**src/rtl/disp_scan.sv**
```systemverilog
// disp_scan: double-buffered, time-multiplexed seven-segment scan driver.
// Optional feature: define DISP_LZ_BLANK_EN to enable leading-zero blanking.
module disp_scan #(
  parameter int DIGITS   = 8,
  parameter int PRESCALE = 50000
) (
  input  logic                clk,
  input  logic                rst,
  input  logic                load,
  input  logic [4*DIGITS-1:0] num,
  input  logic [2:0]          dp,
  input  logic                blank,
  output logic                ready,
  output logic                frame_done,
  output logic [DIGITS-1:0]   an,
  output logic [6:0]          seg,
  output logic                seg_dp
);

  localparam int PW = $clog2(PRESCALE);
  localparam int IW = $clog2(DIGITS);
  localparam logic [PW-1:0] PC_LAST  = PW'(PRESCALE - 1);
  localparam logic [IW-1:0] IDX_LAST = IW'(DIGITS - 1);

  typedef enum logic {BUF_EMPTY, BUF_FULL} buf_state_e;

  // Active-high {g,f,e,d,c,b,a}; A..E are the calculator's status glyphs.
  function automatic logic [6:0] decode(input logic [3:0] nib);
    case (nib)
      4'h0:    decode = 7'h3F;
      4'h1:    decode = 7'h06;
      4'h2:    decode = 7'h5B;
      4'h3:    decode = 7'h4F;
      4'h4:    decode = 7'h66;
      4'h5:    decode = 7'h6D;
      4'h6:    decode = 7'h7D;
      4'h7:    decode = 7'h07;
      4'h8:    decode = 7'h7F;
      4'h9:    decode = 7'h6F;
      4'hA:    decode = 7'h40;
      4'hB:    decode = 7'h79;
      4'hC:    decode = 7'h50;
      4'hD:    decode = 7'h5C;
      4'hE:    decode = 7'h73;
      default: decode = 7'h00;
    endcase
  endfunction

  logic [PW-1:0]       pc_q, pc_d;
  logic [IW-1:0]       idx_q, idx_d;
  buf_state_e          pend_state_q, pend_state_d;
  logic [4*DIGITS-1:0] pend_num_q, pend_num_d, act_num_q, act_num_d;
  logic [2:0]          pend_dp_q, pend_dp_d, act_dp_q, act_dp_d;
  logic [DIGITS-1:0]   lit_an_q, lit_an_d, an_q, an_d;
  logic [6:0]          seg_q, seg_d;
  logic                seg_dp_q, seg_dp_d, frame_done_q, frame_done_d;

  logic                tick, boundary;
  logic [3:0]          nibs [DIGITS];
  logic [DIGITS-1:0]   lz_mask;

  always_comb begin
    tick     = (pc_q == PC_LAST);
    boundary = tick && (idx_q == IDX_LAST);
    pc_d     = tick ? '0 : pc_q + PW'(1);
    idx_d    = idx_q;
    if (tick) idx_d = (idx_q == IDX_LAST) ? '0 : idx_q + IW'(1);
  end

  // NOTE: every signal gets a default before any branch so no path leaves it
  // unassigned; otherwise synthesis infers a latch to hold the old value.
  always_comb begin
    pend_state_d = pend_state_q;
    pend_num_d   = pend_num_q;
    pend_dp_d    = pend_dp_q;
    act_num_d    = act_num_q;
    act_dp_d     = act_dp_q;
    unique case (pend_state_q)
      BUF_EMPTY: if (load) begin
        pend_num_d   = num;
        pend_dp_d    = dp;
        pend_state_d = BUF_FULL;
      end
      BUF_FULL: if (boundary) begin
        act_num_d    = pend_num_q;
        act_dp_d     = pend_dp_q;
        pend_state_d = BUF_EMPTY;
      end
    endcase
  end

  always_comb begin
    for (int i = 0; i < DIGITS; i++) nibs[i] = act_num_q[4*i +: 4];
  end

  always_comb begin
    lz_mask = '0;
`ifdef DISP_LZ_BLANK_EN
    begin : g_lz
      logic zeros_above;
      zeros_above = 1'b1;
      // Walk down from the MSD; stop blanking at the first non-zero nibble.
      for (int i = DIGITS - 1; i > 0; i--) begin
        zeros_above = zeros_above && (nibs[i] == 4'h0);
        lz_mask[i]  = zeros_above && (i > int'(act_dp_q));
      end
    end
`endif
  end

  always_comb begin
    lit_an_d = lit_an_q;
    seg_d    = seg_q;
    seg_dp_d = seg_dp_q;
    if (tick) begin
      lit_an_d = ~(DIGITS'(1) << idx_q);
      seg_d    = lz_mask[idx_q] ? 7'h7F : ~decode(nibs[idx_q]);
      seg_dp_d = (3'(idx_q) != act_dp_q);
    end
    an_d         = blank ? '1 : lit_an_d;
    frame_done_d = boundary;
  end

  // NOTE: the frame buffers are a handful of flops, not a RAM, so they take
  // the reset like everything else and a reset discards any pending frame.
  // NOTE: non-blocking assignments here so every flop samples pre-edge values.
  always_ff @(posedge clk or negedge rst) begin
    if (!rst) begin
      pc_q         <= '0;
      idx_q        <= '0;
      pend_state_q <= BUF_EMPTY;
      pend_num_q   <= '0;
      pend_dp_q    <= '0;
      act_num_q    <= '0;
      act_dp_q     <= '0;
      lit_an_q     <= '1;
      an_q         <= '1;
      seg_q        <= 7'h7F;
      seg_dp_q     <= 1'b1;
      frame_done_q <= 1'b0;
    end else begin
      pc_q         <= pc_d;
      idx_q        <= idx_d;
      pend_state_q <= pend_state_d;
      pend_num_q   <= pend_num_d;
      pend_dp_q    <= pend_dp_d;
      act_num_q    <= act_num_d;
      act_dp_q     <= act_dp_d;
      lit_an_q     <= lit_an_d;
      an_q         <= an_d;
      seg_q        <= seg_d;
      seg_dp_q     <= seg_dp_d;
      frame_done_q <= frame_done_d;
    end
  end

  assign ready      = (pend_state_q == BUF_EMPTY);
  assign frame_done = frame_done_q;
  assign an         = an_q;
  assign seg        = seg_q;
  assign seg_dp     = seg_dp_q;

endmodule

```
**config.mk**
```make
export PLATFORM = asap7
export DESIGN_NAME = disp_scan
export DESIGN_NICKNAME = d
export VERILOG_FILES = /design/src/rtl/disp_scan.sv
export SDC_FILE = /design/constraint.sdc
export NUM_CORES = 1
export LEC_CHECK = 0
export ABC_AREA = 1
export CELL_PAD_IN_SITES_DETAIL_PLACEMENT = 1
export CELL_PAD_IN_SITES_GLOBAL_PLACEMENT = 1
export CORE_MARGIN = 1.5
export CORE_UTILIZATION = 47
export CORNER = BC
export CTS_CLUSTER_SIZE = 30
export DETAILED_ROUTE_END_ITERATION = 8
export DONT_BUFFER_PORTS = 1
export GPL_TIMING_DRIVEN = 0
export PLACE_DENSITY_LB_ADDON = 0.15
export RECOVER_POWER = 25
export SYNTH_ARGS = -nofsm -noshare
export SYNTH_HDL_FRONTEND = slang
export SYNTH_SLANG_ARGS = --single-unit
```
**constraint.sdc**
```tcl
# times in ps, capacitances in fF
create_clock -name clk -period 190 [get_ports clk]
set_input_delay 38 -clock clk [delete_from_list [all_inputs] [get_ports clk]]
set_output_delay 38 -clock clk [all_outputs]
set_load 2 [all_outputs]
```
# --- Word-level counts from Yosys, hierarchy flattened ---
# Memories as Yosys holds them, arrays and structs flattened.
# Index checks and enable logic that the tools add are counted.
word_totals:
  romBits: 120
  word_cells: 42
  in_bits: 39
  ff_bits: 115
  mem_count: 2
classes:
  mux: 13
  addsub: 2
  n_bitwise: 4
  n_lt_le_gt_ge: 2
  eq_ne: 3
  n_reduce_logical: 3
  shifts: 1
memory_table:
  columns: ["name", "depth", "width", "rd", "rd_ports_with_merged_regs", "wr", "line_no", "text"]
  rows:
  - ["(name not given)", 16, 7, 1, 0, 0, "29", "case (nib)"]
  - ["(name not given)", 8, 1, 1, 0, 0, "117", "seg_d = lz_mask[idx_q] ? 7'h7F : ~decode(nibs[idx_q]);"]
op_table:
  columns: ["operator", "n"]
  rows:
  - ["$add A16 B1 Y16 const B", 1]
  - ["$eq A16 B16 Y1 const B", 1]
  - ["$mux W16", 1]
  - ["$mux W8", 2]
  - ["$mux W7", 2]
  - ["$bmux W4 S3", 1]
  - ["$mux W4", 2]
  - ["$not A8 Y8", 1]
  - ["$shl A1 B3 Y8 const A", 1]
  - ["$not A7 Y7", 1]
  - ["$ge A4 B4 Y1 const B", 1]
  - ["$lt A3 B4 Y1 const B", 1]
  - ["$not A3 Y4", 1]
  - ["$reduce_and A2 Y1", 2]
  - ["$add A3 B1 Y3 const B", 1]
  - ["$eq A3 B3 Y1 const B", 1]
  - ["$mux W1", 3]
  - ["$mux W3", 1]
  - ["$ne A3 B3 Y1", 1]
  - ["$pmux W1 S2", 1]
  - ["$logic_and A1 B1 Y1", 1]
  - ["$not A1 Y1", 1]

# --- Logic depth before layout (Yosys ltp) ---
# Gate-level depths: netlist of run 1.
# An unclocked memory read counts as a cell.
logic_depth:
  ltp_word: 8
  ltp_mapped: 11

# --- Worst setup path before layout of run 1 ---
# No wires, ideal clock.
synth_timing:
  kind: "reg-to-reg"
  from: "register idx_q[0]"
  to: "register seg_q[1], in the netlist seg[1]"
  stages_incl_launch_ff: 11
  arrival_ps: 188.2
  setup_ps: 15.1
  slack_ps: -13.3
  period_less_slack_ps: 203.3
  required_ps: 174.9
  cell_sequence: "DFFASRHQNx1 INVx4 BUFx6f NOR2x1 OAI21x1 AOI21x1 NOR2x2 NAND2x1 NAND2x1 NOR2x1 OAI21x1"
synth_between:
  elab_chain_len: 8
  word_cells_on_any_way: 10
synth_lines:
  columns: ["item", "line_no", "text"]
  rows:
  - ["from (decl)", "50", "logic [IW-1:0] idx_q, idx_d;"]
  - ["from (signal assigned)", "143", "idx_q <= idx_d;"]
  - ["$not A3 Y4 (implied by the code)", "117", null]
  - ["$bmux W4 S3", "117", null]
  - ["$mux W4 (implied by the code) (2 in series)", "117", null]
  - ["$mem_v2 Z16 W7", null, null]
  - ["$mux W7", "115", "if (tick) begin"]
  - ["$not A7 Y7", "117", null]
  - ["$mux W7 (*)", "117", null]
  - ["to (signal assigned)", "151", "seg_q <= seg_d;"]
  - ["to (decl)", "55", "logic [6:0] seg_q, seg_d;"]
# Mark *: on every way between the ends. The rest lies on a longest branch, timed or not. The select of a mux whose other input is x is not followed.
# A chain may end at the register's enable or synchronous reset.

# --- Worst setup path in the final report of run 1 ---
# Same ends and word-level chain as after synthesis.

==> metrics, run 1 <==
M4 usage 0.0258; routed wl M4 161 um; top cell type's share of synthesized area 0.462; M3 wire len 1.24 mm; Final ANT Viol Nets 0; Core Rows 52; Commonest cells post-synth DFFASRHQNx1 (115), INVx1 (97), NOR2x1 (93); violated checks capacitance limit, setup timing; GPL Wtd Cong 0.541; multi-input logic area 44.8 sq um; worst-margin pin slew around 320 ps; design area roughly 130 sq um; clk_skew 5.15 ps; Layout area overhead 33.3%; Critical Path AT between 200 and 300 ps; global-route wire length before repair 3.58 mm; vias in the first global route 6,718; HPWL after DPL around 1.3 mm; Static Leak 73.0 nW; Startpoint Class flop; FF+latch count, synth 115; Initial Utilization 0.475; outcome finished with violations; Reg2Reg Depth 10; max-cap check violation count 1; grt total ovfl 0; Die X 17.2 um; via count 6,791; Mapped Cells 667; Required @ worst endpoint 236 ps; clk sinks 115; Die Ht 17.2 um; Total Wirelength 2.28 mm; Hold Path Class in -> reg; Cell Area, Placed 104 sq um; total track usage 0.0939; M2 Use GR 0.193; worst hold path endpoint an[7]$_DFF_PN1_; FFs w/ async S/R, synth 1.00; die area 295 sq um; Mapped Avg Cell Area 0.141 sq um; H-tree depth 4; Finish-stage setup viols 66; # nets final 1,007; count of cell types in the netlist 30; unrepaired setup endpoints after global routing yes; GR Util M3 0.209; M2 Routed Length around 820 um; pin count of the biggest net entering global routing 116; CP Max Fanout 10; drt via density 6.26; critical register-to-register path startpoint idx_q[0]$_DFFE_PN0P_; Ports 57; Slew Viols, Final 0; Yosys top cell by area DFFASRHQNx1; Hold Path Stages 3; Max rail drop VDD approximately 0.0073 V; Iteration-0 DRC Markers 94; Antenna diodes 0; sequential cell area 43.6 sq um; Tcrit/Tclk final 1.13; register area share after synthesis 0.462; min Tclk post-route 214 ps; area of the core 199 sq um; number of buffers created by CTS 17; share of post-route cells with drive strength above 1 0.314; per-cell routed wire length 2.10 um; critical hold path startpoint blank; filler instances around 1,500; CTS tree built; slew margin rel. 0.0147; Hold Violations, Final 0; I/O Buffers 0; R2R Setup Slk -24 ps; cell with the most instances after synthesis DFFASRHQNx1; Ys Warns 1; root buf cell BUFx4; Worst Setup Path Type reg -> reg; Max Fclk 4680 MHz; Clock Latency Late Sink 63 ps; TritonRoute pass-1 iters 4; clock slew at reported path FFs 11 ps; worst reg2reg path endpoint seg[1]$_DFFE_PN1P_; worst slack at placement -29.6 ps; # DRC 0; setup ws final -23.8 ps; critical path capture point type flop; Post-Syn Area 94.4 sq um; PwrDens 18,900 mW/mm^2; leading post-synthesis cells by cell area DFFASRHQNx1 (46%), NOR2x1 (8.6%), AO21x1 (7.3%), NAND2x1 (6.9%), NAND3x1 (6.6%); Max Buffers Root-to-Sink 2; most used routing layer M3; Main synth FF type DFFASRHQNx1
worst max-delay path by stage:
stage	from	cells past startpoint	slack (ps)	endpoint
after floorplan	idx_q[0]$_DFFE_PN0P_	10	-13	seg[4]$_DFFE_PN1P_
final	idx_q[0]$_DFFE_PN0P_	10	-24	seg[1]$_DFFE_PN1P_
after CTS	idx_q[0]$_DFFE_PN0P_	11	-22	seg[4]$_DFFE_PN1P_
after detailed placement	idx_q[0]$_DFFE_PN0P_	10	-30	seg[1]$_DFFE_PN1P_
after global routing	idx_q[0]$_DFFE_PN0P_	11	-29	seg[4]$_DFFE_PN1P_
after global placement	idx_q[0]$_DFFE_PN0P_	10	-28	seg[1]$_DFFE_PN1P_
critical path: stages, from the launching register on:
cell and delay (ps):
DFFASRHQNx1 42, BUFx6f 19, BUFx6f 19, NAND2x1 14, AOI21x1 11, OAI21x1 14
NAND2x2 17, BUFx6f 18, AOI21x1 13, NOR2x1 14, OAI21x1 10
power breakdown:
part / leakage [nW] / switching [W] / internal (W)
logic: 56.4 / 0.000246 / 0.000242
registers: 12.2 / 0.0000870 / 0.000770
clock network: 4.40 / 0.000451 / 0.000585
metrics by stage:
step / setup TNS, ps / hold slack (ps) / total power (W) / cells / utilization
3_3_place_gp: -1279 / 29.1 / 0.00116 / 885 / 0.521
5_1_grt: -1245 / 3.45 / 0.00244 / 1085 / 0.633
6_report: -797 / 5.26 / 0.00238 / 1085 / 0.633
2_1_floorplan: -357 / 12.2 / 0.00114 / 781 / -
3_5_place_dp: -1395 / 29.0 / 0.00117 / 885 / 0.521
4_1_cts: -817 / 2.59 / 0.00235 / 1068 / 0.623
cell families (layout without fill, tap and decap cells):
family / after synthesis / after routing / synth area share
simple gates: 254 / 254 / 0.273
compound gates: 150 / 150 / 0.161
buf+inv: 134 / 334 / 0.0819
flops: 115 / 115 / 0.462
xor+xnor: 13 / 13 / 0.0221
other cells: 1 / 115 / 0.000463
registers in the layout, indices dropped and copies added, names as in the netlist:
| signal | cells |
|---|---|
| frame_done | 1 |
| seg_dp | 1 |
| seg | 7 |
| act_dp_q | 3 |
| lit_an_q | 8 |
| pend_dp_q | 3 |
| idx_q | 3 |
| pc_q | 16 |
| pend_state_q | 1 |
| act_num_q | 32 |
| pend_num_q | 32 |
| an | 8 |
timing repair:
action                     4_1_cts  5_1_grt
setup endpoints to repair       73       70
hold endpoints to repair       158        1
cloned                          10        0
setup buffers                   32       16
hold buffers                   109        1
pin swaps                       28       20
cell usage in the layout (no fill, tap or decap), drive strengths merged:
cell type,n
AO21,79
AND2,14
AND3,17
OAI22,1
OA21,3
NOR2,98
AND4,1
OR2,5
INV,111
NOR3,1
DFFASRHQN,115
NAND3,39
OR3,1
BUF,221
NAND2,78
TIEHI,115
CKINVDC,2
XOR2,13
AOI21,36
OAI21,31
final cells by class:
class | count | share of cell area
Inverter | 100 | 0.0367
Buffer | 34 | 0.0389
Clock buffer | 19 | 0.0292
Multi-Input combinational cell | 417 | 0.356
Tie cell | 115 | 0.0400
Tap cell | 104 | 0.0241
Sequential cell | 115 | 0.347
Timing Repair Buffer | 168 | 0.116
Clock inverter | 13 | 0.0129
layer usage:
| metal | up-vias | part of all wire |
|---|---|---|
| M3 | 334 | 0.55 |
| M1 | 2574 | - |
| M4 | 51 | 0.071 |
| M2 | 3832 | 0.36 |
| M5 | 0 | 0.024 |
| M6 | 0 | 0 |
| M7 | - | 0 |
Power figures use the tool's default switching activity.
==> run 2, diff against run 1 <==
- CORE_UTILIZATION: 47 -> 42
==> run 2 against run 1 <==
Compared with the run above: the flow still finishes with violations (capacitance limit, setup timing); critical path depth rose by 1; first-iteration DRC count rose by 17%; critical path type unchanged; combinational power fell by 2%; die area rose by 9.8%; clock skew fell by 0.49 ps; sequential share of layout area rose by 0.11 points; via count fell by 2.5%; final area fell by 0.31%; non-clock buffer count fell by 1; critical endpoint is now seg[4]$_DFFE_PN1P_; worst setup slack got worse by 1.5 ps.
==> metrics, run 2 (synthesized netlist as in run 1, its figures left out) <==
most common cell after layout, fill and taps aside BUFx2 (unchanged); H-tree depth 4 (unchanged); unrepaired setup endpoints after global routing yes (unchanged); setup ws final -25.3 ps (was -23.8 ps); largest registers act_num_q: 32 flops, pend_num_q: 32 flops, pc_q: 16 flops (unchanged); vias in the first global route 6,628 (was 6,718); clock slew at reported path FFs 12 ps (was 11 ps); Max Buffers Root-to-Sink 2 (unchanged); Tcrit/Tclk final 1.13 (about the same); share of post-route cells with drive strength above 1 0.313 (was 0.314); total track usage 0.0810 (was 0.0939); Antenna diodes 0 (unchanged); I/O Buffers 0 (unchanged); post-route insts no fill 1,089 (was 1,085); drt via density 6.08 (was 6.26); Die X 18.0 um (was 17.2 um); Hold Path Class in -> reg (unchanged); Required @ worst endpoint 236 ps (about the same); Worst Setup Path Type reg -> reg (unchanged); Hold Violations, Final 0 (unchanged); clk_skew 4.66 ps (was 5.15 ps); clk sinks 115 (unchanged); Startpoint Class flop (unchanged); placed cells 891 (was 885); M3 wire len 1.13 mm (was 1.24 mm); CP max stage delay 43 ps (was 42 ps); Ports 57 (unchanged); routed wl M4 119 um (was 161 um); crit-path cells BUFx6f, BUFx12f, NOR2x2, INVx2, AOI21x1, OAI21x1, NAND2x2, NOR2x1, OAI21x1, NAND2x1, AOI21x1 (was BUFx6f, BUFx6f, NAND2x1, AOI21x1, OAI21x1, NAND2x2, BUFx6f, AOI21x1, NOR2x1, OAI21x1); design area 125 sq um (was 126 sq um); Slew Viols, Final 0 (unchanged); PwrDens 19,300 mW/mm^2 (was 18,900 mW/mm^2); per-cell routed wire length 1.95 um (was 2.10 um); area of the core 222 sq um (was 199 sq um); commonest cells after routing, fill and taps aside BUFx2 (124), DFFASRHQNx1 (115), TIEHIx1 (115), INVx1 (90), NOR2x1 (84) (was BUFx2 (127), DFFASRHQNx1 (115), TIEHIx1 (115), INVx1 (89), NOR2x1 (85)); Static Leak 72.0 nW (was 73.0 nW); root buf cell BUFx4 (unchanged); filler instances 1,579 (was 1,507); # DRC 0 (unchanged); Clock Latency Late Sink 63 ps (about the same); Cell Area, Placed 104 sq um (about the same); Iteration-0 DRC Markers 110 (was 94); crit path max-delay cell type DFFASRHQNx1 (unchanged); violated checks capacitance limit, setup timing (unchanged); pin count of the biggest net entering global routing 116 (unchanged); via count 6,624 (was 6,791); HPWL after DPL 1.32 mm (was 1.31 mm); Max rail drop VDD 0.00644 V (was 0.00730 V); Initial Utilization 0.425 (was 0.475); TritonRoute pass-1 iters 4 (unchanged); GPL Wtd Cong 0.550 (was 0.541); max-cap check violation count 1 (unchanged); worst-margin pin slew 295 ps (was 315 ps); slew margin rel. 0.0796 (was 0.0147); grt total ovfl 0 (unchanged); Final ANT Viol Nets 0 (unchanged); Die Ht 18.0 um (was 17.2 um); Total Wirelength 2.12 mm (was 2.28 mm); # nets final 1,006 (was 1,007); CP Max Fanout 8 (was 10); Layout area overhead 32.9% (was 33.3%); Core Rows 55 (was 52); CTS tree built (unchanged); critical path capture point type flop (unchanged); number of buffers created by CTS 17 (unchanged); die area 324 sq um (was 295 sq um); Critical Path AT 261 ps (was 260 ps); M2 Routed Length 830 um (was 820 um); Max Fclk 4640 MHz (was 4680 MHz); min Tclk post-route 215 ps (was 214 ps); Finish-stage setup viols 64 (was 66); setup TNS -942 ps (was -797 ps); global-route wire length before repair 3.40 mm (was 3.58 mm); outcome finished with violations (unchanged)
==> run 2: changes by cell type in the layout (fill, tap and decap cells not counted), sizes merged <==
cell  previous run  this run
INV            111       109
==> run 2: timing repair <==
item	in CTS	in global routing
setup endpoints to repair	72	71
pin swaps	28	22
hold endpoints to repair	158	0
hold buffers	109	0
cloned	8	2
setup buffers	33	15
==> run 2: routing by layer <==
metal	part of all wire	GRT usage	vias up
M1	-	-	2571
M2	0.39	0.176	3801
M3	0.53	0.175	212
M4	0.056	0.0226	40
M5	0.020	0.0195	0
M6	0	0	0
M7	0	0	-
==> run 2: path summary, 6_finish.rpt <==
kind | start | to | slack, ps | depth (start not counted)
worst min-delay path | blank | an[7]$_DFF_PN1_ | 4 | 3
min in group asynchronous | rst | idx_q[2]$_DFFE_PN0P_ | 42 | 2
worst max-delay path | idx_q[0]$_DFFE_PN0P_ | seg[4]$_DFFE_PN1P_ | -25 | 11
worst max register to register | idx_q[0]$_DFFE_PN0P_ | seg[4]$_DFFE_PN1P_ | -25 | 11
worst min register to register | seg[6]$_DFFE_PN1P_ | seg[6]$_DFFE_PN1P_ | 40 | 1
max in group asynchronous | rst | lit_an_q[7]$_DFF_PN1_ | 46 | 2
==> run 2: critical path: cells and delay by family (launching register included) <==
family	cells	cell delay (ps)
DFF	1	43
buffers and inverters	3	44
AOI/OAI and AO/OA	4	46
and+or+nand+nor	4	58
==> run 2: cell type report <==
class | count | area, sq um | share of cell area
Tap cell | 110 | 3.21 | 0.0256
Multi-Input combinational cell | 417 | 44.8 | 0.357
Clock buffer | 20 | 4.07 | 0.0324
Buffer | 34 | 4.68 | 0.0373
Sequential cell | 115 | 43.6 | 0.348
Clock inverter | 11 | 1.50 | 0.0120
Tie cell | 115 | 5.03 | 0.0401
Inverter | 100 | 4.64 | 0.0370
Timing Repair Buffer | 167 | 13.9 | 0.111
==> run 2: report_power, final <==
group / internal (W) / leakage (nW) / switching, W / total (W)
logic: 0.000242 / 55.1 / 0.000238 / 0.000480
registers: 0.000770 / 12.2 / 0.0000821 / 0.000852
clock network: 0.000643 / 4.75 / 0.000448 / 0.00109
total: 0.00166 / 72.0 / 0.000768 / 0.00242
==> run 2: stage by stage <==
step | power (W) | utilization | hold slack [ps] | worst slack, ps
2_1_floorplan | 0.00114 | - | 12.2 | -12.7
3_3_place_gp | 0.00117 | 0.467 | 29.8 | -27.3
3_5_place_dp | 0.00117 | 0.467 | 29.0 | -31.2
4_1_cts | 0.00242 | 0.554 | 2.07 | -23.3
5_1_grt | 0.00250 | 0.565 | 1.85 | -32.1
6_report | 0.00242 | 0.565 | 4.29 | -25.3
